This run uses the ASAP7 PDK with modified .lib files. The gates' delay, capacitance and power values were changed, so the results differ from those of the original ASAP7. The other PDK files (.lef, .gds, wire RC) are unchanged.

`config.mk`:
```
export PLATFORM = asap7
export DESIGN_NAME = sample_feeder
export DESIGN_NICKNAME = d
export VERILOG_FILES = /design/src/rtl/sample_feeder.sv
export SDC_FILE = /design/constraint.sdc
export NUM_CORES = 1
export LEC_CHECK = 0
export BUFFER_PORTS_ARGS = -buffer_cell BUFx3_ASAP7_75t_R
export CAP_MARGIN = 20
export CORE_MARGIN = 2
export CORE_UTILIZATION = 45
export CORNER = TC
export CTS_CLUSTER_SIZE = 24
export DETAILED_ROUTE_END_ITERATION = 10
export PLACE_DENSITY = 0.69
export REMOVE_ABC_BUFFERS = 1
export SLEW_MARGIN = 30
export SYNTH_ARGS = -nofsm -noshare
export SYNTH_HDL_FRONTEND = slang
export SYNTH_SLANG_ARGS = --single-unit
export TC_NLDM_LIB_FILES = /design/modified/asap7sc7p5t_AO_RVT_TT_nldm_211120.lib /design/modified/asap7sc7p5t_INVBUF_RVT_TT_nldm_220122.lib /design/modified/asap7sc7p5t_OA_RVT_TT_nldm_211120.lib /design/modified/asap7sc7p5t_SIMPLE_RVT_TT_nldm_211120.lib /design/modified/asap7sc7p5t_SEQ_RVT_TT_nldm_220123.lib
```
`constraint.sdc`:
```
# times in ps, capacitances in fF
create_clock -name clk_i -period 498 [get_ports clk_i]
set_input_delay 124.5 -clock clk_i [delete_from_list [all_inputs] [get_ports clk_i]]
set_output_delay 124.5 -clock clk_i [all_outputs]
set_load 10 [all_outputs]
```
`src/rtl/sample_feeder.sv`:
```
// Sample feeder: buffers host samples in a small FIFO and streams one frame
// of samples per query into the accelerator, then waits for and captures the
// accelerator's class result.
module sample_feeder #(
    parameter int DEPTH  = 16,
    parameter int DATA_W = 6,
    parameter int LEN_W  = 16
) (
    input  logic                       clk_i,
    input  logic                       rst_i,
    // host sample stream
    input  logic                       s_valid_i,
    input  logic [DATA_W-1:0]          s_data_i,
    output logic                       s_ready_o,
    // query control
    input  logic [LEN_W-1:0]           frame_len_i,
    input  logic                       start_i,
    input  logic                       abort_i,
    output logic                       busy_o,
    // accelerator sample interface
    output logic                       in_valid_o,
    output logic [DATA_W-1:0]          in_value_o,
    input  logic                       in_ready_i,
    output logic                       input_done_o,
    // accelerator result interface
    input  logic                       output_valid_i,
    input  logic [4:0]                 class_i,
    output logic                       result_valid_o,
    output logic [4:0]                 result_class_o,
    // status
    output logic [$clog2(DEPTH):0]     fifo_level_o,
    output logic                       cfg_err_o
);

    localparam int AW    = $clog2(DEPTH);
    localparam int LVL_W = AW + 1;

    typedef enum logic [1:0] {
        IDLE     = 2'd0,
        STREAM   = 2'd1,
        DONE     = 2'd2,
        WAIT_RES = 2'd3
    } state_t;

    state_t              state_q;

    // FIFO storage and bookkeeping
    logic [DATA_W-1:0]   mem [DEPTH];
    logic [AW-1:0]       wr_ptr_q;
    logic [AW-1:0]       rd_ptr_q;
    logic [LVL_W-1:0]    level_q;

    // frame bookkeeping
    logic [LEN_W-1:0]    len_q;
    logic [LEN_W-1:0]    cnt_q;

    // result / status registers
    logic                cfg_err_q;
    logic                res_vld_q;
    logic [4:0]          res_class_q;

    logic                fifo_empty;
    logic                push;
    logic                pop;
    logic                last_sample;

    assign fifo_empty  = (level_q == '0);
    assign s_ready_o   = (level_q < LVL_W'(DEPTH));
    assign push        = s_valid_i && s_ready_o;
    assign in_valid_o  = (state_q == STREAM) && !fifo_empty;
    assign pop         = in_valid_o && in_ready_i;
    assign last_sample = (cnt_q == (len_q - LEN_W'(1)));

    // The head entry is presented directly; it is only meaningful while in_valid_o.
    assign in_value_o     = mem[rd_ptr_q];
    assign fifo_level_o   = level_q;
    assign busy_o         = (state_q != IDLE);
    // An abort in the same cycle squashes any pulse that would otherwise be seen.
    assign input_done_o   = (state_q == DONE) && !abort_i;
    assign result_valid_o = res_vld_q && !abort_i;
    assign result_class_o = res_class_q;
    assign cfg_err_o      = cfg_err_q;

    // FIFO storage write; contents need no reset since occupancy is tracked separately
    always_ff @(posedge clk_i) begin
        if (push && !abort_i && !rst_i) begin
            mem[wr_ptr_q] <= s_data_i;
        end
    end

    // FIFO pointers and occupancy; abort flushes by collapsing both pointers
    always_ff @(posedge clk_i) begin
        if (rst_i || abort_i) begin
            wr_ptr_q <= '0;
            rd_ptr_q <= '0;
            level_q  <= '0;
        end else begin
            if (push) begin
                wr_ptr_q <= wr_ptr_q + AW'(1);
            end
            if (pop) begin
                rd_ptr_q <= rd_ptr_q + AW'(1);
            end
            case ({push, pop})
                2'b10:   level_q <= level_q + LVL_W'(1);
                2'b01:   level_q <= level_q - LVL_W'(1);
                default: level_q <= level_q;
            endcase
        end
    end

    // Query sequencer: frame streaming, end-of-frame pulse, result capture
    always_ff @(posedge clk_i) begin
        if (rst_i) begin
            state_q     <= IDLE;
            cnt_q       <= '0;
            cfg_err_q   <= 1'b0;
            res_vld_q   <= 1'b0;
            res_class_q <= '0;
        end else begin
            res_vld_q <= 1'b0;
            if (abort_i) begin
                state_q <= IDLE;
                cnt_q   <= '0;
            end else begin
                case (state_q)
                    IDLE: begin
                        if (start_i) begin
                            if (frame_len_i == '0) begin
                                cfg_err_q <= 1'b1;
                            end else begin
                                cfg_err_q <= 1'b0;
                                len_q     <= frame_len_i;
                                cnt_q     <= '0;
                                state_q   <= STREAM;
                            end
                        end
                    end
                    STREAM: begin
                        if (pop) begin
                            if (last_sample) begin
                                cnt_q   <= '0;
                                state_q <= DONE;
                            end else begin
                                cnt_q <= cnt_q + LEN_W'(1);
                            end
                        end
                    end
                    DONE: begin
                        state_q <= WAIT_RES;
                    end
                    WAIT_RES: begin
                        if (output_valid_i) begin
                            res_class_q <= class_i;
                            res_vld_q   <= 1'b1;
                            state_q     <= IDLE;
                        end
                    end
                    default: begin
                        state_q <= IDLE;
                    end
                endcase
            end
        end
    end

endmodule
```
`asap7_excerpts/config.mk`:
```
# From asap7/config.mk (excerpt)
# The design's config.mk overrides what is set with ?=.
export DONT_USE_CELLS          = *x1p*_ASAP7* *xp*_ASAP7*
export DONT_USE_CELLS          += SDF* ICG*
export PLACE_DENSITY ?= 0.60
export MIN_ROUTING_LAYER       ?= M2
export MIN_CLK_ROUTING_LAYER   ?= M4
export MAX_ROUTING_LAYER       ?= M7
```
`asap7_excerpts/tech.lef`:
```
# From asap7/lef/asap7_tech_1x_201209.lef (excerpt)
LAYER M1
  TYPE ROUTING ;
  DIRECTION VERTICAL ;
  PITCH 0.036 ;
  WIDTH 0.018 ;
END M1
LAYER M2
  TYPE ROUTING ;
  DIRECTION HORIZONTAL ;
  WIDTH 0.018 ;
  PITCH 0.045 0.036 ;
END M2
LAYER M3
  TYPE ROUTING ;
  DIRECTION VERTICAL ;
  PITCH 0.036 ;
  WIDTH 0.018 ;
END M3
LAYER M4
  TYPE ROUTING ;
  DIRECTION HORIZONTAL ;
  PITCH 0.048 ;
  WIDTH 0.024 ;
END M4
LAYER M5
  TYPE ROUTING ;
  DIRECTION VERTICAL ;
  PITCH 0.048 ;
  WIDTH 0.024 ;
END M5
LAYER M6
  TYPE ROUTING ;
  DIRECTION HORIZONTAL ;
  PITCH 0.064 ;
  WIDTH 0.032 ;
END M6
LAYER M7
  TYPE ROUTING ;
  DIRECTION VERTICAL ;
  PITCH 0.064 ;
  WIDTH 0.032 ;
  TYPE ROUTING ;
  DIRECTION VERTICAL ;
END M7
# From asap7/lef/asap7sc7p5t_28_R_1x_220121a.lef (excerpt)
SITE asap7sc7p5t
  CLASS CORE ;
  SIZE 0.054 BY 0.270 ;
END asap7sc7p5t
```
`asap7_excerpts/setRC.tcl`:
```
# From asap7/setRC.tcl (excerpt)
# kohm/um and fF/um, for estimates until the routed wires are extracted.
set_layer_rc -layer M2 -resistance 4.62311E-02 -capacitance 1.84542E-01
set_layer_rc -layer M3 -resistance 3.63251E-02 -capacitance 1.53955E-01
set_layer_rc -layer M4 -resistance 2.03083E-02 -capacitance 1.89434E-01
set_layer_rc -layer M5 -resistance 1.93005E-02 -capacitance 1.71593E-01
set_layer_rc -layer M6 -resistance 1.18619E-02 -capacitance 1.76146E-01
set_layer_rc -layer M7 -resistance 1.25311E-02 -capacitance 1.47030E-01
set_wire_rc -signal -resistance 3.23151E-02 -capacitance 1.73323E-01
set_wire_rc -clock -resistance 5.13971E-02 -capacitance 1.44549E-01
```
`asap7_excerpts/modified/cells.lib`:
```
/* modified .lib: these are not the original PDK's values */
/* An excerpt, not the whole library; the values are the modified ones that the flow read. Cells:
   for some kinds of gate, the type with the most total area after synthesis of the first run. It
   also covers part of the worst setup path after layout of the first run. Some of that path's arcs
   have their delay table, with only the index points near the path's slews and loads. Of an arc's
   conditions, only those that set its delay on the path are kept. Further tables are examples, with
   their first few index points only. All files have the units and conditions of the first.
   Everything else is left out. */
/* /design/modified/asap7sc7p5t_AO_RVT_TT_nldm_211120.lib (modified) */
library (asap7sc7p5t_AO_RVT_TT_nldm_211120) {
  delay_model : table_lookup;
  capacitive_load_unit (1,ff);
  leakage_power_unit : "1pW";
  time_unit : "1ps";
  voltage_unit : "1V";
  input_threshold_pct_fall : 50;
  input_threshold_pct_rise : 50;
  nom_voltage : 0.7;
  output_threshold_pct_fall : 50;
  output_threshold_pct_rise : 50;
  slew_lower_threshold_pct_fall : 10;
  slew_lower_threshold_pct_rise : 10;
  slew_upper_threshold_pct_fall : 90;
  slew_upper_threshold_pct_rise : 90;
  lu_table_template (delay_template_7x7_x1) {
    variable_1 : input_net_transition;
    variable_2 : total_output_net_capacitance;
  }
  power_lut_template (power_template_7x7_x1) {
    variable_1 : input_transition_time;
    variable_2 : total_output_net_capacitance;
  }
  cell (AO21x1_ASAP7_75t_R) {
    area : 0.08748;
    leakage_power () {
      value : 126.186;
    }
    pin (Y) {
      direction : output;
      function : "(A1 * A2) + (B)";
      timing () {
        related_pin : "B";
        timing_sense : positive_unate;
        timing_type : combinational;
        when : "(!A1 * A2)";
        cell_fall (delay_template_7x7_x1) {
          index_1 ("10, 20");
          index_2 ("1.44, 2.88, 5.76");
          values ( \
            "28.3742, 34.3219, 45.2577", \
            "31.2429, 37.2005, 48.1444" \
          );
        }
      }
      internal_power () {
        related_pin : "B";
        when : "(!A1 * !A2)";
        rise_power (power_template_7x7_x1) {
          index_1 ("5, 10, 20");
          index_2 ("0.72, 1.44, 2.88");
          values ( \
            "0.0778254, 0.080947, 0.0835026", \
            "0.0746222, 0.0775675, 0.0802171", \
            "0.0714837, 0.073966, 0.0773095" \
          );
        }
      }
    }
    pin (A1) {
      direction : input;
      capacitance : 0.467061;
    }
    pin (A2) {
      direction : input;
      capacitance : 0.478817;
    }
    pin (B) {
      direction : input;
      capacitance : 0.479419;
    }
  }
}
/* /design/modified/asap7sc7p5t_INVBUF_RVT_TT_nldm_220122.lib (modified) */
library (asap7sc7p5t_INVBUF_RVT_TT_nldm_211120) {
  lu_table_template (delay_template_7x7_x1) {
    variable_1 : input_net_transition;
    variable_2 : total_output_net_capacitance;
  }
  cell (BUFx24_ASAP7_75t_R) {
    area : 0.4374;
    pin (Y) {
      direction : output;
      function : "A";
      timing () {
        related_pin : "A";
        timing_sense : positive_unate;
        timing_type : combinational;
        cell_fall (delay_template_7x7_x1) {
          index_1 ("20, 40, 80, 160");
          index_2 ("23.04, 46.08, 92.16");
          values ( \
            "42.0051, 48.577, 59.9788", \
            "51.287, 57.8709, 69.2874", \
            "65.9731, 72.8008, 84.359", \
            "86.6031, 93.9439, 106.006" \
          );
        }
      }
    }
    pin (A) {
      direction : input;
      capacitance : 2.37376;
    }
  }
  cell (BUFx2_ASAP7_75t_R) {
    area : 0.0729;
    leakage_power () {
      value : 294.68;
    }
    pin (Y) {
      direction : output;
      function : "A";
    }
    pin (A) {
      direction : input;
      capacitance : 0.539622;
    }
  }
  cell (BUFx6f_ASAP7_75t_R) {
    area : 0.1458;
    pin (Y) {
      direction : output;
      function : "A";
      timing () {
        related_pin : "A";
        timing_sense : positive_unate;
        timing_type : combinational;
        cell_fall (delay_template_7x7_x1) {
          index_1 ("5, 10, 20, 40");
          index_2 ("5.76, 11.52, 23.04");
          values ( \
            "22.9925, 27.7674, 36.2906", \
            "25.319, 30.1036, 38.6399", \
            "29.8182, 34.6033, 43.1193", \
            "37.5949, 42.5463, 51.1321" \
          );
        }
      }
    }
    pin (A) {
      direction : input;
      capacitance : 1.2149;
    }
  }
  cell (INVx1_ASAP7_75t_R) {
    area : 0.04374;
    leakage_power () {
      value : 84.412;
    }
    pin (Y) {
      direction : output;
      function : "!A";
      timing () {
        related_pin : "A";
        timing_sense : negative_unate;
        timing_type : combinational;
        cell_rise (delay_template_7x7_x1) {
          index_1 ("5, 10, 20");
          index_2 ("0.72, 1.44, 2.88");
          values ( \
            "10.2917, 14.6635, 23.2075", \
            "12.962, 17.3077, 25.7962", \
            "17.2739, 22.7502, 31.5353" \
          );
        }
      }
    }
    pin (A) {
      direction : input;
      capacitance : 0.557935;
    }
  }
}
/* /design/modified/asap7sc7p5t_OA_RVT_TT_nldm_211120.lib (modified) */
library (asap7sc7p5t_OA_RVT_TT_nldm_211120) {
  lu_table_template (delay_template_7x7_x1) {
    variable_1 : input_net_transition;
    variable_2 : total_output_net_capacitance;
  }
  cell (OA211x2_ASAP7_75t_R) {
    area : 0.11664;
    pin (Y) {
      direction : output;
      function : "(A1 * B * C) + (A2 * B * C)";
      timing () {
        related_pin : "B";
        timing_sense : positive_unate;
        timing_type : combinational;
        when : "(A1 * A2 * C)";
        cell_fall (delay_template_7x7_x1) {
          index_1 ("10, 20, 40");
          index_2 ("1.44, 2.88");
          values ( \
            "41.2556, 45.7835", \
            "44.9521, 49.4581", \
            "53.4551, 57.9015" \
          );
        }
      }
    }
    pin (A1) {
      direction : input;
      capacitance : 0.483211;
    }
    pin (A2) {
      direction : input;
      capacitance : 0.511739;
    }
    pin (B) {
      direction : input;
      capacitance : 0.389874;
    }
    pin (C) {
      direction : input;
      capacitance : 0.400409;
    }
  }
  cell (OA21x2_ASAP7_75t_R) {
    area : 0.10206;
    leakage_power () {
      value : 336.084;
    }
    pin (Y) {
      direction : output;
      function : "(A1 * B) + (A2 * B)";
    }
    pin (A1) {
      direction : input;
      capacitance : 0.549137;
    }
    pin (A2) {
      direction : input;
      capacitance : 0.579042;
    }
    pin (B) {
      direction : input;
      capacitance : 0.566927;
    }
  }
}
/* /design/modified/asap7sc7p5t_SIMPLE_RVT_TT_nldm_211120.lib (modified) */
library (asap7sc7p5t_SIMPLE_RVT_TT_nldm_211120) {
  lu_table_template (delay_template_7x7_x1) {
    variable_1 : input_net_transition;
    variable_2 : total_output_net_capacitance;
  }
  power_lut_template (power_template_7x7_x1) {
    variable_1 : input_transition_time;
    variable_2 : total_output_net_capacitance;
  }
  cell (AND3x1_ASAP7_75t_R) {
    area : 0.08748;
    leakage_power () {
      value : 131.996;
    }
    pin (Y) {
      direction : output;
      function : "(A * B * C)";
      timing () {
        related_pin : "A";
        timing_sense : positive_unate;
        timing_type : combinational;
        cell_rise (delay_template_7x7_x1) {
          index_1 ("5, 10");
          index_2 ("0.72, 1.44, 2.88");
          values ( \
            "31.3216, 36.7304, 45.9805", \
            "33.1746, 38.651, 47.7949" \
          );
        }
      }
    }
    pin (A) {
      direction : input;
      capacitance : 0.501292;
    }
    pin (B) {
      direction : input;
      capacitance : 0.470063;
    }
    pin (C) {
      direction : input;
      capacitance : 0.469446;
    }
  }
  cell (FAx1_ASAP7_75t_R) {
    area : 0.20412;
    leakage_power () {
      value : 337.381;
    }
    pin (CON) {
      direction : output;
      function : "(!A * !B) + (!A * !CI) + (!B * !CI)";
      timing () {
        related_pin : "A";
        timing_sense : negative_unate;
        timing_type : combinational;
        cell_rise (delay_template_7x7_x1) {
          index_1 ("5, 10, 20");
          index_2 ("0.72, 1.44, 2.88");
          values ( \
            "17.4864, 22.6159, 32.819", \
            "18.9429, 24.1214, 34.312", \
            "21.5492, 26.7213, 36.9524" \
          );
        }
      }
    }
    pin (SN) {
      direction : output;
      function : "(A * B * !CI) + (A * !B * CI) + (!A * B * CI) + (!A * !B * !CI)";
    }
    pin (A) {
      direction : input;
      capacitance : 1.58946;
    }
    pin (B) {
      direction : input;
      capacitance : 1.73714;
    }
    pin (CI) {
      direction : input;
      capacitance : 1.30018;
    }
  }
  cell (NAND2x1_ASAP7_75t_R) {
    area : 0.08748;
    leakage_power () {
      value : 108.57;
    }
    pin (Y) {
      direction : output;
      function : "(!A) + (!B)";
      timing () {
        related_pin : "A";
        timing_sense : negative_unate;
        timing_type : combinational;
        cell_rise (delay_template_7x7_x1) {
          index_1 ("5, 10, 20");
          index_2 ("0.72, 1.44");
          values ( \
            "10.0658, 12.9411", \
            "11.7297, 14.6994", \
            "15.2782, 18.1919" \
          );
        }
      }
      internal_power () {
        related_pin : "B";
        rise_power (power_template_7x7_x1) {
          index_1 ("5, 10, 20");
          index_2 ("0.72, 1.44, 2.88");
          values ( \
            "0.232674, 0.24193, 0.249426", \
            "0.22352, 0.230772, 0.23916", \
            "0.214465, 0.219983, 0.228341" \
          );
        }
      }
    }
    pin (A) {
      direction : input;
      capacitance : 1.18822;
    }
    pin (B) {
      direction : input;
      capacitance : 1.1884;
    }
  }
  cell (NOR2x1_ASAP7_75t_R) {
    area : 0.08748;
    leakage_power () {
      value : 109.144;
    }
    pin (Y) {
      direction : output;
      function : "(!A * !B)";
      timing () {
        related_pin : "A";
        timing_sense : negative_unate;
        timing_type : combinational;
        cell_rise (delay_template_7x7_x1) {
          index_1 ("5, 10, 20");
          index_2 ("0.72, 1.44");
          values ( \
            "12.7247, 16.5714", \
            "14.7862, 18.6633", \
            "18.0593, 22.3734" \
          );
        }
      }
    }
    pin (A) {
      direction : input;
      capacitance : 1.24169;
    }
    pin (B) {
      direction : input;
      capacitance : 1.2613;
    }
  }
  cell (OR3x1_ASAP7_75t_R) {
    area : 0.08748;
    leakage_power () {
      value : 116.568;
    }
    pin (Y) {
      direction : output;
      function : "(A) + (B) + (C)";
      timing () {
        related_pin : "B";
        timing_sense : positive_unate;
        timing_type : combinational;
        cell_fall (delay_template_7x7_x1) {
          index_1 ("10, 20");
          index_2 ("0.72, 1.44");
          values ( \
            "39.9988, 45.0187", \
            "43.3525, 48.3745" \
          );
        }
      }
    }
    pin (A) {
      direction : input;
      capacitance : 0.644745;
    }
    pin (B) {
      direction : input;
      capacitance : 0.602838;
    }
    pin (C) {
      direction : input;
      capacitance : 0.603149;
    }
  }
  cell (XNOR2x2_ASAP7_75t_R) {
    area : 0.16038;
    leakage_power () {
      value : 338.248;
    }
    pin (Y) {
      direction : output;
      function : "(A * B) + (!A * !B)";
      timing () {
        related_pin : "A";
        timing_sense : positive_unate;
        timing_type : combinational;
        when : "B";
        cell_rise (delay_template_7x7_x1) {
          index_1 ("5, 10");
          index_2 ("1.44, 2.88");
          values ( \
            "33.5162, 39.1725", \
            "35.2833, 40.9389" \
          );
        }
      }
    }
    pin (A) {
      direction : input;
      capacitance : 0.914296;
    }
    pin (B) {
      direction : input;
      capacitance : 0.883927;
    }
  }
}
/* /design/modified/asap7sc7p5t_SEQ_RVT_TT_nldm_220123.lib (modified) */
library (asap7sc7p5t_SEQ_RVT_TT_nldm_220123) {
  lu_table_template (delay_template_7x7) {
    variable_1 : input_net_transition;
    variable_2 : total_output_net_capacitance;
  }
  power_lut_template (passive_power_template_7x1) {
    variable_1 : input_transition_time;
  }
  cell (DFFHQNx1_ASAP7_75t_R) {
    area : 0.2916;
    leakage_power () {
      value : 349.2;
    }
    pin (QN) {
      direction : output;
      function : "IQN";
    }
    pin (CLK) {
      direction : input;
      capacitance : 0.564936;
      internal_power () {
        when : "(!D * !QN)";
        fall_power (passive_power_template_7x1) {
          index_1 ("5, 10, 20");
          values ( \
            "0.45907, 0.456324, 0.451605" \
          );
        }
      }
    }
    pin (D) {
      direction : input;
      capacitance : 0.664998;
    }
    ff (IQN,IQNN) {
      clocked_on : "CLK";
      next_state : "!D";
    }
  }
  cell (DFFHQNx2_ASAP7_75t_R) {
    area : 0.30618;
    pin (QN) {
      direction : output;
      function : "IQN";
      timing () {
        related_pin : "CLK";
        timing_sense : non_unate;
        timing_type : rising_edge;
        cell_fall (delay_template_7x7) {
          index_1 ("10, 20, 40, 80");
          index_2 ("5.76, 11.52");
          values ( \
            "80.8104, 95.7748", \
            "84.415, 99.3803", \
            "90.5873, 105.556", \
            "99.1071, 114.08" \
          );
        }
      }
    }
    pin (CLK) {
      direction : input;
      capacitance : 0.565082;
    }
    pin (D) {
      direction : input;
      capacitance : 0.665245;
    }
    ff (IQN,IQNN) {
      clocked_on : "CLK";
      next_state : "!D";
    }
  }
}
```
Results with the modified .lib:
# [Cells and area after synthesis of the first run, for the excerpt's cell types]
[synth_cells_by_type] cell_type="DFFHQNx1" n=154 area_um2=44.906
[synth_cells_by_type] cell_type="NAND2x1" n=120 area_um2=10.498
[synth_cells_by_type] cell_type="AO21x1" n=93 area_um2=8.136
[synth_cells_by_type] cell_type="OA21x2" n=77 area_um2=7.859
[synth_cells_by_type] cell_type="OA211x2" n=53 area_um2=6.182
[synth_cells_by_type] cell_type="NOR2x1" n=66 area_um2=5.774
[synth_cells_by_type] cell_type="INVx1" n=91 area_um2=3.980
[synth_cells_by_type] cell_type="BUFx2" n=54 area_um2=3.937
[synth_cells_by_type] cell_type="OR3x1" n=34 area_um2=2.974
[synth_cells_by_type] cell_type="XNOR2x2" n=18 area_um2=2.887
[synth_cells_by_type] cell_type="AND3x1" n=28 area_um2=2.449
[synth_cells_by_type] cell_type="FAx1" n=2 area_um2=0.408
[synth_cells_by_type] cell_type="BUFx6f" n=2 area_um2=0.292
[synth_cells_by_type] cell_type="types not in the excerpt (17)" n=112 area_um2=12.495
[synth_cells_by_type] cell_type="total" n=904 area_um2=112.776

# [Worst setup path after layout of the first run, arc by arc]
# Extracted parasitics: loads include the wires, and delays are computed at the effective capacitance, not at the whole load.
[layout_launch] path_type="reg-to-output" launch_clk_at_ps=111.5
[layout_path_arcs] cell_type="DFFHQNx2" pins="CLK to QN" edge_in_out="rise to fall" wire_delay_in_ps=0.0 input_transition_ps=21.6 output_load_fF=7.76 cell_delay_ps=89.5 out_arrival_ps=201.0
[layout_path_arcs] cell_type="BUFx24" pins="A to Y" edge_in_out="fall to fall" wire_delay_in_ps=0.4 input_transition_ps=54.0 output_load_fF=6.39 cell_delay_ps=51.4 out_arrival_ps=252.8
[layout_path_arcs] cell_type="OA211x2" pins="B to Y" edge_in_out="fall to fall" wire_delay_in_ps=2.6 input_transition_ps=16.8 output_load_fF=1.26 cell_delay_ps=43.2 out_arrival_ps=298.6
[layout_path_arcs] cell_type="OR3x1" pins="B to Y" edge_in_out="fall to fall" wire_delay_in_ps=0.2 input_transition_ps=16.4 output_load_fF=0.98 cell_delay_ps=43.9 out_arrival_ps=342.7
[layout_path_arcs] cell_type="OA211x2" pins="B to Y" edge_in_out="fall to fall" wire_delay_in_ps=0.2 input_transition_ps=22.3 output_load_fF=0.70 cell_delay_ps=43.6 out_arrival_ps=386.4
[layout_path_arcs] cell_type="AO21x1" pins="B to Y" edge_in_out="fall to fall" wire_delay_in_ps=0.1 input_transition_ps=14.9 output_load_fF=1.67 cell_delay_ps=30.6 out_arrival_ps=417.1
[layout_path_arcs] cell_type="BUFx6f" pins="A to Y" edge_in_out="fall to fall" wire_delay_in_ps=0.2 input_transition_ps=19.4 output_load_fF=10.18 cell_delay_ps=32.6 out_arrival_ps=449.9
[layout_path_end] arrival_time_ps=451.1 t_required_ps=373.5 path_slack_ps=-77.6

Results with the modified .lib:
==> results.tsv, run 1 <==
stage	metric	value	unit
worst_setup_path	critical_path_depth	6	
worst_setup_path	critPathCaptureType	primary output	
finish	diodes	0	
finish	final_cells	1093	
clocking	path_clk_slew	26	ps
placement	place_ws	-34.59	ps
yosys	avgSynthCellArea	0.1248	µm²
drt	avgRoutedWirePerCell	1.997	µm
min_path	hold_depth	2	
floorplanning	core_area	246.9	µm²
drt	drc_errors	0	
status	status	finished with violations	
yosys	yosysTopAreaCell	DFFHQNx1	
timing	hold_violations	0	
clocking	cts.sinks	154	
placement	dp_cells	1052	
floorplanning	die_area	393.2	µm²
yosys	synth.most_common_cell	DFFHQNx1	
drt	num_vias	7661	
floorplanning	rows	58	
yosys	synth_common_cells	154 x DFFHQNx1, 120 x NAND2x1, 93 x AO21x1, 91 x INVx1, 77 x OA21x2	
worst_setup_path	worstPathMaxFanout	8	
timing	period_needed	575.6	ps
finish	fill_cells	1232	
worst_setup_path	crit_family	compound AO/OA/AOI/OAI gates	
timing	relSlewSlack	48.06	%
floorplanning	initial_core_util	45.67	%
worst_setup_path	critical_path_arrival	451	ps
worst_setup_path	crit_slowest_cell	DFFHQNx2	
clocking	clockRootBuffer	BUFx4	
clocking	cts_buffers	17	
timing	setup_violations	6	
yosys	seq_area_frac_synth	39.82	%
timing	whs	36.21	ps
min_path	hold_class	primary input to register	
global_routing	grt_use_m4	2.979	%
finish	area_delta_synth_final	14.89	%
global_routing	grt_first_pass_wirelength	3431	µm
floorplanning	io_pins	56	
global_routing	grt_pass1_vias	6897	
clocking	cts_tree	done	
worst_setup_path	critPathRequiredTime	374	ps
finish	multiInputGateArea	59.46	µm²
placement	place_congestion	0.5528	
timing	finalClockSkew	8.992	ps
drt	drtAntennaViolNets	0	
global_routing	grt_use_m3	12.61	%
global_routing	grt_busiest_layer	M2	
status	failed_checks	setup timing	
finish	regArea	44.94	µm²
run	max-cap-violations	0	
worst_setup_path	path_common_cell	OA211x2	
yosys	synth_seq_cells	154	
worst_setup_path	crit_chain	BUFx24 -> OA211x2 -> OR3x1 -> OA211x2 -> AO21x1 -> BUFx6f	
pwr	p_per_area	6418	nW/µm²
pwr	total_power	831.6	µW
yosys	synthCells	904	
timing	rsz0062_at_grt	true	
timing	tightest_slew	166.2	ps
worst_setup_path	ff2ff_path_depth	7	
worst_setup_path	path_class	register to primary output	
pwr	ir_drop	2.357	mV
global_routing	grt_usage	6.695	%
yosys	ys_warn_count	1	
global_routing	grt_max_degree	33	
floorplanning	die_y	19.83	µm
drt	first_iter_violations	196	
finish	drive_gt1_share	33.57	%
yosys	synthArstFlopShare	0	%
placement	io_buffer_count	55	
timing	min_period_over_period	115.6	%
timing	fin_setup_tns	-448.9	ps
floorplanning	die_x	19.83	µm
timing	setup_slack	-77.64	ps
timing	slew_viol_final	0	
yosys	syn-cell-area	112.8	µm²
yosys	ys_top_cells_by_area	DFFHQNx1 40%, NAND2x1 9.3%, AO21x1 7.2%	
drt	viasPerCell	7.009	
placement	hpwl	1497	µm
pwr	p_leak	219.8	nW
clocking	clockBufferDepth	2	
finish	final_net_count	1001	
yosys	yosysUniqueCellTypes	30	
clocking	htree_levels	4	
worst_setup_path	crit_buf_inv	2	
yosys	synth_ff_type	DFFHQNx1	
worst_setup_path	worst_path_largest_cell_delay	90	ps
global_routing	use_m2	15.92	%
timing	fmax	1737	MHz
worst_setup_path	start_kind	register	
yosys	synth_top_area_share	39.82	%
clocking	clkLatencyLatePin	115	ps
drt	drt-pass1-iter-count	3	
global_routing	overflow	0	
drt	wl	2183	µm
[logic make-up after synthesis]
| group | after synthesis | synth area share (%) |
|---|---|---|
| adder cells (fa/ha/maj) | 2 | 0.3620 |
| buffers and inverters | 150 | 7.511 |
| flip-flops | 154 | 39.82 |
| AO/OA/AOI/OAI | 235 | 20.93 |
| XOR/XNOR | 34 | 4.874 |
| AND/OR/NAND/NOR | 329 | 26.50 |
[state kept, by name, indices dropped and copies added, names as in the netlist, named ones only]
name,count
wr_ptr_q,4
rd_ptr_q,4
cfg_err_o,1
result_class_o,5
res_vld_q,1
state_q,2
len_q,16
fifo_level_o,5
mem,96
cnt_q,16
[cell type report]
class                           instances  area share [%]
Clock buffer                           24           4.332
Multi-Input combinational cell        600           45.89
Clock inverter                          7          0.7764
Inverter                               91           3.117
Tap cell                              116           2.611
Timing Repair Buffer                  101           8.597
Sequential cell                       154           34.68
[worst paths after layout]
kind | from | to | slack [ps]
min reg2reg | mem[3][1] | mem[3][1] | 72
max reg2reg | fifo_level_o[3] | cnt_q[14] | 11
max | register | in_value_o[0] | -78
min | frame_len_i[13] | len_q[13] | 36
[per-stage QoR]
step | utilization (%) | cell area, µm²
floorplan | - | 108.3
global placement | 48.77 | 120.4
detailed placement | 48.77 | 120.4
CTS | 52.40 | 129.4
global route | 52.47 | 129.6
finish | 52.47 | 129.6
[layout by cell type, fill, tap and decap left out, types with 2 or more instances in the layout]
master | netlist | layout
BUFx24 | 0 | 2
AND3x1 | 28 | 28
AND4x1 | 20 | 20
OR5x1 | 7 | 7
INVx1 | 91 | 89
AND5x1 | 5 | 5
DFFHQNx2 | 0 | 2
AO32x1 | 2 | 2
XNOR2x1 | 3 | 3
OR4x1 | 17 | 17
AND3x2 | 3 | 3
AND2x2 | 16 | 16
INVx2 | 0 | 4
BUFx16f | 0 | 10
FAx1 | 2 | 2
OA21x2 | 77 | 77
OAI21x1 | 5 | 5
NOR2x1 | 66 | 66
OR2x2 | 10 | 10
OA211x2 | 53 | 53
INVx3 | 0 | 2
AOI21x1 | 4 | 4
OR3x1 | 34 | 34
BUFx10 | 0 | 17
BUFx8 | 0 | 2
XOR2x2 | 13 | 13
NAND2x1 | 120 | 119
DFFHQNx1 | 154 | 152
BUFx3 | 3 | 84
AO21x1 | 93 | 93
BUFx6f | 2 | 7
XNOR2x2 | 18 | 18
[power by group]
group	internal (mW)	switching (mW)	total (mW)
clock	0.211	0.167	0.377
sequential	0.311	0.0143	0.325
combinational	0.0645	0.0641	0.129
total	0.586	0.245	0.832
[layer usage]
layer	up-vias	routed length [µm]	share of wire [%]
M2	4169	961	44
M6	0	0	0
M7	-	0	0
M4	31	203	9.3
M3	302	992	45
M1	3159	-	-
M5	0	25	1.1
[what timing repair did]
item / CTS / global route
gates resized for setup: 22 / 3
setup endpoints to repair: 8 / 6
pin swaps: 2 / 0
hold buffers: 0 / 0
setup buffers: 4 / 0
gates cloned: 5 / 1
Power figures use the tool's default switching activity.
==> run 2: changes to the inputs <==
--- a/config.mk
+++ b/config.mk
@@ -8,11 +8,11 @@
 export BUFFER_PORTS_ARGS = -buffer_cell BUFx3_ASAP7_75t_R
 export CAP_MARGIN = 20
 export CORE_MARGIN = 2
-export CORE_UTILIZATION = 45
+export CORE_UTILIZATION = 55
 export CORNER = TC
 export CTS_CLUSTER_SIZE = 24
 export DETAILED_ROUTE_END_ITERATION = 10
-export PLACE_DENSITY = 0.69
+export PLACE_DENSITY = 0.8
 export REMOVE_ABC_BUFFERS = 1
 export SLEW_MARGIN = 30
 export SYNTH_ARGS = -nofsm -noshare
Results with the modified .lib:
==> run 2 against run 1 <==
Clock power fell by 18%. Total power fell by 8.3%. Combinational power barely moved. Clock skew rose by 2.0 ps. The flow still finishes with violations (setup timing). Global-route usage rose by 0.92 points. Cell count fell by 1.1%. Hold slack got worse by 1.9 ps. Utilization rose by 11 points.
==> results.tsv, run 2 (synthesis gave the netlist of run 1 again) <==
stage	metric	value	unit	change
status	status	finished with violations		
status	failed_checks	setup timing		
worst_setup_path	critPathCaptureType	primary output		
timing	min_period_over_period	116.2	%	+0.57 points
floorplanning	die_x	18.32	µm	-7.6%
timing	hold_violations	0		unchanged
drt	drc_errors	0		unchanged
worst_setup_path	critical_path_arrival	454	ps	+3 ps
placement	hpwl	1494	µm	-0.17%
finish	area_delta_synth_final	12.72	%	
run	max-cap-violations	0		unchanged
finish	final_net_count	1000		-0.10%
floorplanning	core_area	200.2	µm²	-19%
global_routing	grt_pass1_vias	7102		+3.0%
finish	post-route-cell-area	127.1	µm²	-1.9%
clocking	path_clk_slew	22	ps	-4 ps
worst_setup_path	critPathRequiredTime	374	ps	about the same
floorplanning	io_pins	56		unchanged
timing	fin_setup_tns	-466.3	ps	-17.38 ps
timing	finalClockSkew	10.96	ps	+1.969 ps
drt	m4_length	204	µm	+0.49%
global_routing	grt_first_pass_wirelength	3429	µm	about the same
clocking	clkLatencyLatePin	115	ps	about the same
drt	m3_length	1036	µm	+4.4%
clocking	htree_levels	4		unchanged
timing	setup_violations	6		unchanged
drt	num_vias	7901		+3.1%
drt	avgRoutedWirePerCell	1.980	µm	-0.88%
global_routing	grt_max_degree	33		unchanged
clocking	cts.sinks	154		unchanged
global_routing	overflow	0		unchanged
finish	largest_reg_flops	96		unchanged
placement	dpl_cell_area	120.2	µm²	-0.19%
pwr	p_per_area	6000	nW/µm²	-6.5%
drt	drt-pass1-iter-count	5		+2
timing	period_needed	578.5	ps	+2.833 ps
finish	diodes	0		unchanged
clocking	cts_tree	done		
floorplanning	rows	52		-10%
min_path	hold_class	primary input to register		
worst_setup_path	worstPathMaxFanout	30		+22
worst_setup_path	path_common_cell	BUFx6f		
worst_setup_path	crit_chain	BUFx6f -> OA211x2 -> OR3x1 -> OA21x2 -> AO21x1 -> BUFx6f		
pwr	ir_drop	2.262	mV	-4.0%
worst_setup_path	path_class	register to primary output		
timing	tightest_slew	189.6	ps	+23.35 ps
timing	whs	34.30	ps	-1.916 ps
floorplanning	initial_core_util	56.34	%	+11 points
placement	io_buffer_count	55		unchanged
drt	viasPerCell	7.309		+4.3%
clocking	clockBufferDepth	2		unchanged
worst_setup_path	crit_buf_inv	2		unchanged
timing	slew_viol_final	0		unchanged
finish	fin_util	63.51	%	+11 points
global_routing	grt_usage	7.615	%	+0.92 points
drt	drt-m2-wl	867	µm	-9.8%
drt	drtAntennaViolNets	0		unchanged
pwr	total_power	762.7	µW	-8.3%
timing	fmax	1729	MHz	-0.49%
finish	final_cell_mix	152 x DFFHQNx1, 120 x NAND2x1, 93 x AO21x1		
drt	wl	2140	µm	-2.0%
clocking	clockRootBuffer	BUFx4		
timing	rsz0062_at_grt	true		
worst_setup_path	worst_path_largest_cell_delay	88	ps	-2 ps
clocking	hold_buffers	0		unchanged
finish	layout_commonest_cell	DFFHQNx1		
drt	first_iter_violations	222		+13%
finish	top_regs	mem: 96 flops, cnt_q: 16 flops, len_q: 16 flops		
worst_setup_path	start_kind	register		
finish	drive_gt1_share	33.47	%	-0.10 points
worst_setup_path	crit_family	compound AO/OA/AOI/OAI gates		
placement	place_congestion	0.5426		-1.8%
worst_setup_path	crit_slowest_cell	DFFHQNx2		
timing	setup_slack	-80.48	ps	-2.833 ps
floorplanning	die_y	18.32	µm	-7.6%
pwr	p_leak	209.0	nW	-4.9%
timing	relSlewSlack	40.76	%	-7.3 points
clocking	cts_buffers	17		unchanged
finish	top_register	mem		
clocking	cts_setup_buffers	0		-4
floorplanning	die_area	335.6	µm²	-15%
## run 2: worst paths after layout
| kind | cells past startpoint | startpoint | end | slack [ps] |
|---|---|---|---|---|
| max | 6 | register | in_value_o[5] | -80 |
| min | 2 | rst_i | res_vld_q | 34 |
| max reg2reg | 8 | fifo_level_o[3] | cnt_q[15] | 14 |
| min reg2reg | 2 | mem[15][1] | mem[15][1] | 72 |
## run 2: timing repair
item	in CTS	in global routing
pin swaps	0	5
gates resized for setup	35	2
gates cloned	4	1
setup endpoints to repair	6	8
## run 2: per-layer routing
metal / track usage, % / up-vias / part of all wire, %
M6: 0 / 0 / 0
M2: 17.40 / 4333 / 41
M3: 15.11 / 381 / 48
M7: 0 / - / 0
M5: 1.533 / 0 / 1.4
M4: 2.981 / 30 / 9.5
M1: - / 3157 / -
## run 2: final cells by class
class / count / area (µm²)
Clock buffer: 18 / 3.689
Clock inverter: 14 / 1.560
Fill cell: 1011 / 73.03
Inverter: 91 / 4.039
Multi-Input combinational cell: 600 / 59.41
Sequential cell: 154 / 44.94
Tap cell: 104 / 3.033
Timing Repair Buffer: 100 / 10.45
## run 2: per-stage QoR
| step | setup slack [ps] | cells |
|---|---|---|
| 2_1_floorplan | -249.2 | 845 |
| 3_3_place_gp | -14.93 | 1044 |
| 3_5_place_dp | -17.53 | 1044 |
| 4_1_cts | -69.16 | 1080 |
| 5_1_grt | -86.42 | 1081 |
| 6_report | -80.48 | 1081 |
## run 2: where the power goes
part / internal [mW] / switching, mW / total, mW
Clock: 0.146 / 0.162 / 0.308
Sequential: 0.311 / 0.0146 / 0.326
Combinational: 0.0644 / 0.0647 / 0.129
==> run 3: changes to the inputs <==
--- a/config.mk
+++ b/config.mk
@@ -5,7 +5,7 @@
 export SDC_FILE = /design/constraint.sdc
 export NUM_CORES = 1
 export LEC_CHECK = 0
-export BUFFER_PORTS_ARGS = -buffer_cell BUFx3_ASAP7_75t_R
+export BUFFER_PORTS_ARGS = -buffer_cell BUFx2_ASAP7_75t_R
 export CAP_MARGIN = 20
 export CORE_MARGIN = 2
 export CORE_UTILIZATION = 55
Results with the modified .lib:
==> run 3 against run 2 <==
The flow still finishes with violations (setup timing). Combinational power hardly changed. Sequential share of layout area is 0.077 points higher. Maximum frequency is 1.0% higher. Register-to-register slack worse by 4 ps. First-iteration DRC count is 21% lower. Highest routed layer unchanged.
==> results.tsv, run 3 (synthesis gave the netlist of run 1 again) <==
stage	metric	value	unit	change
placement	dp_cells	1044		unchanged
drt	viasPerCell	7.222		-1.2%
global_routing	grt_first_pass_wirelength	3357	µm	-2.1%
timing	relSlewSlack	45.82	%	+5.1 points
clocking	clockRootBuffer	BUFx4		
pwr	internal-power	552.1	µW	+5.9%
drt	avgRoutedWirePerCell	1.971	µm	-0.42%
timing	finalClockSkew	9.056	ps	-1.904 ps
drt	num_vias	7800		-1.3%
min_path	hold_class	primary input to register		
pwr	power_frac_seq	41.1	%	-1.6 points
timing	fin_setup_tns	-440.2	ps	+26.04 ps
timing	tightest_slew	173.4	ps	-16.18 ps
pwr	swShare	30.35	%	-1.3 points
placement	hpwl	1511	µm	+1.1%
finish	final_cells	1080		-0.093%
clocking	hold_buffers	0		unchanged
global_routing	grt_pass1_vias	7079		-0.32%
timing	slew_viol_final	0		unchanged
drt	drt-pass1-iter-count	4		-1
global_routing	grt_max_degree	48		+45%
timing	period_needed	572.7	ps	-5.746 ps
finish	final_net_count	999		-0.10%
status	status	finished with violations		
timing	rsz0062_at_grt	true		
pwr	p_switching	240.6	µW	-0.16%
finish	largest_reg_flops	96		unchanged
placement	place_ws	-34.17	ps	-16.64 ps
worst_setup_path	start_kind	register		
finish	top_regs	mem: 96 flops, cnt_q: 16 flops, len_q: 16 flops		
placement	io_buffer_count	55		unchanged
timing	fmax	1746	MHz	+1.0%
floorplanning	io_pins	56		unchanged
floorplanning	rows	52		unchanged
floorplanning	die_x	18.32	µm	unchanged
worst_setup_path	path_class	register to primary output		
floorplanning	initial_core_util	56.34	%	unchanged
placement	place_congestion	0.5448		+0.41%
drt	wl	2129	µm	-0.51%
worst_setup_path	critical_path_arrival	448	ps	-6 ps
drt	drtAntennaViolNets	0		unchanged
pwr	combPwrFrac	16.0	%	-1.0 points
timing	setup_violations	6		unchanged
floorplanning	die_area	335.6	µm²	unchanged
finish	area_delta_synth_final	12.48	%	
finish	fill_cells	1042		+3.1%
timing	setup_slack	-74.73	ps	+5.746 ps
timing	min_period_over_period	115.0	%	-1.2 points
finish	final_cell_mix	152 x DFFHQNx1, 120 x NAND2x1, 93 x AO21x1		
clocking	path_clk_slew	24	ps	+2 ps
floorplanning	die_y	18.32	µm	unchanged
pwr	p_leak	207.3	nW	-0.80%
pwr	p_per_area	6251	nW/µm²	+4.2%
timing	whs	39.16	ps	+4.865 ps
timing	hold_violations	0		unchanged
status	failed_checks	setup timing		
clocking	cts_tree	done		
worst_setup_path	critPathRequiredTime	374	ps	about the same
clocking	htree_levels	4		unchanged
floorplanning	core_area	200.2	µm²	unchanged
clocking	clockBufferDepth	2		unchanged
run	max-cap-violations	0		unchanged
finish	top_register	mem		
finish	drive_gt1_share	33.30	%	-0.17 points
clocking	cts.sinks	154		unchanged
clocking	clkLatencyLatePin	114	ps	about the same
drt	first_iter_violations	175		-21%
drt	drc_errors	0		unchanged
finish	layout_commonest_cell	DFFHQNx1		
worst_setup_path	critPathCaptureType	primary output		
pwr	total_power	792.9	µW	+4.0%
global_routing	grt_usage	7.443	%	-0.17 points
finish	diodes	0		unchanged
worst_setup_path	worstPathMaxFanout	23		-23%
global_routing	overflow	0		unchanged
clocking	cts_buffers	17		unchanged
pwr	ir_drop	2.451	mV	+8.3%
pwr	p_clk_share	42.9	%	+2.6 points
run 3: stage by stage:
stage	utilization [%]	instance area, µm²
finish	63.37	126.8
global route	63.37	126.8
CTS	62.94	126.0
detailed placement	59.79	119.7
global placement	59.79	119.7
floorplan	-	108.3
run 3: power groups by stage:
stage	combinational [mW]	sequential [mW]	clock, mW
final	0.127	0.326	0.340
after global routing	0.132	0.327	0.353
after CTS	0.127	0.326	0.342
after detailed placement	0.122	0.338	0
after global placement	0.120	0.338	0
after floorplan	0.0891	0.341	0
run 3: repair_timing:
| action | in CTS | in global routing |
|---|---|---|
| cloned | 0 | 1 |
| gates resized for setup | 21 | 5 |
| pin swaps | 0 | 2 |
| setup endpoints to repair | 6 | 9 |
| setup buffers | 0 | 3 |
run 3: worst paths after layout:
kind / endpoint / slack, ps / from / depth (start not counted)
setup / recovery: in_value_o[5] / -75 / register / 7
hold / removal: len_q[9] / 39 / frame_len_i[9] / 2
setup reg to reg: cnt_q[15] / 10 / fifo_level_o[0] / 8
hold reg to reg: mem[15][1] / 73 / mem[15][1] / 2
run 3: critical path, stage by stage (launching register included):
cell,delay [ps]
DFFHQNx2,85
BUFx16f,47
NAND2x1,11
OA211x2,43
OR3x1,40
OA211x2,41
AO21x1,30
BUFx6f,32
run 3: layer usage:
metal / up-vias / share of wire (%) / global-route usage, % / wire (µm)
M1: 3155 / - / - / -
M2: 4257 / 40 / 16.73 / 847
M3: 357 / 49 / 14.99 / 1042
M4: 31 / 10 / 3.153 / 213
M5: 0 / 1.2 / 1.273 / 26
M6: 0 / 0 / 0 / 0
M7: - / 0 / 0 / 0
run 3: layout make-up:
type | count | area [µm²] | area share [%]
clock inverter | 11 | 1.079 | 0.8506
tap | 104 | 3.033 | 2.391
inverter | 91 | 4.024 | 3.172
multi-input combinational | 600 | 59.40 | 46.83
sequential | 154 | 44.94 | 35.43
timing repair buffer | 99 | 9.725 | 7.667
clock buffer | 21 | 4.651 | 3.667
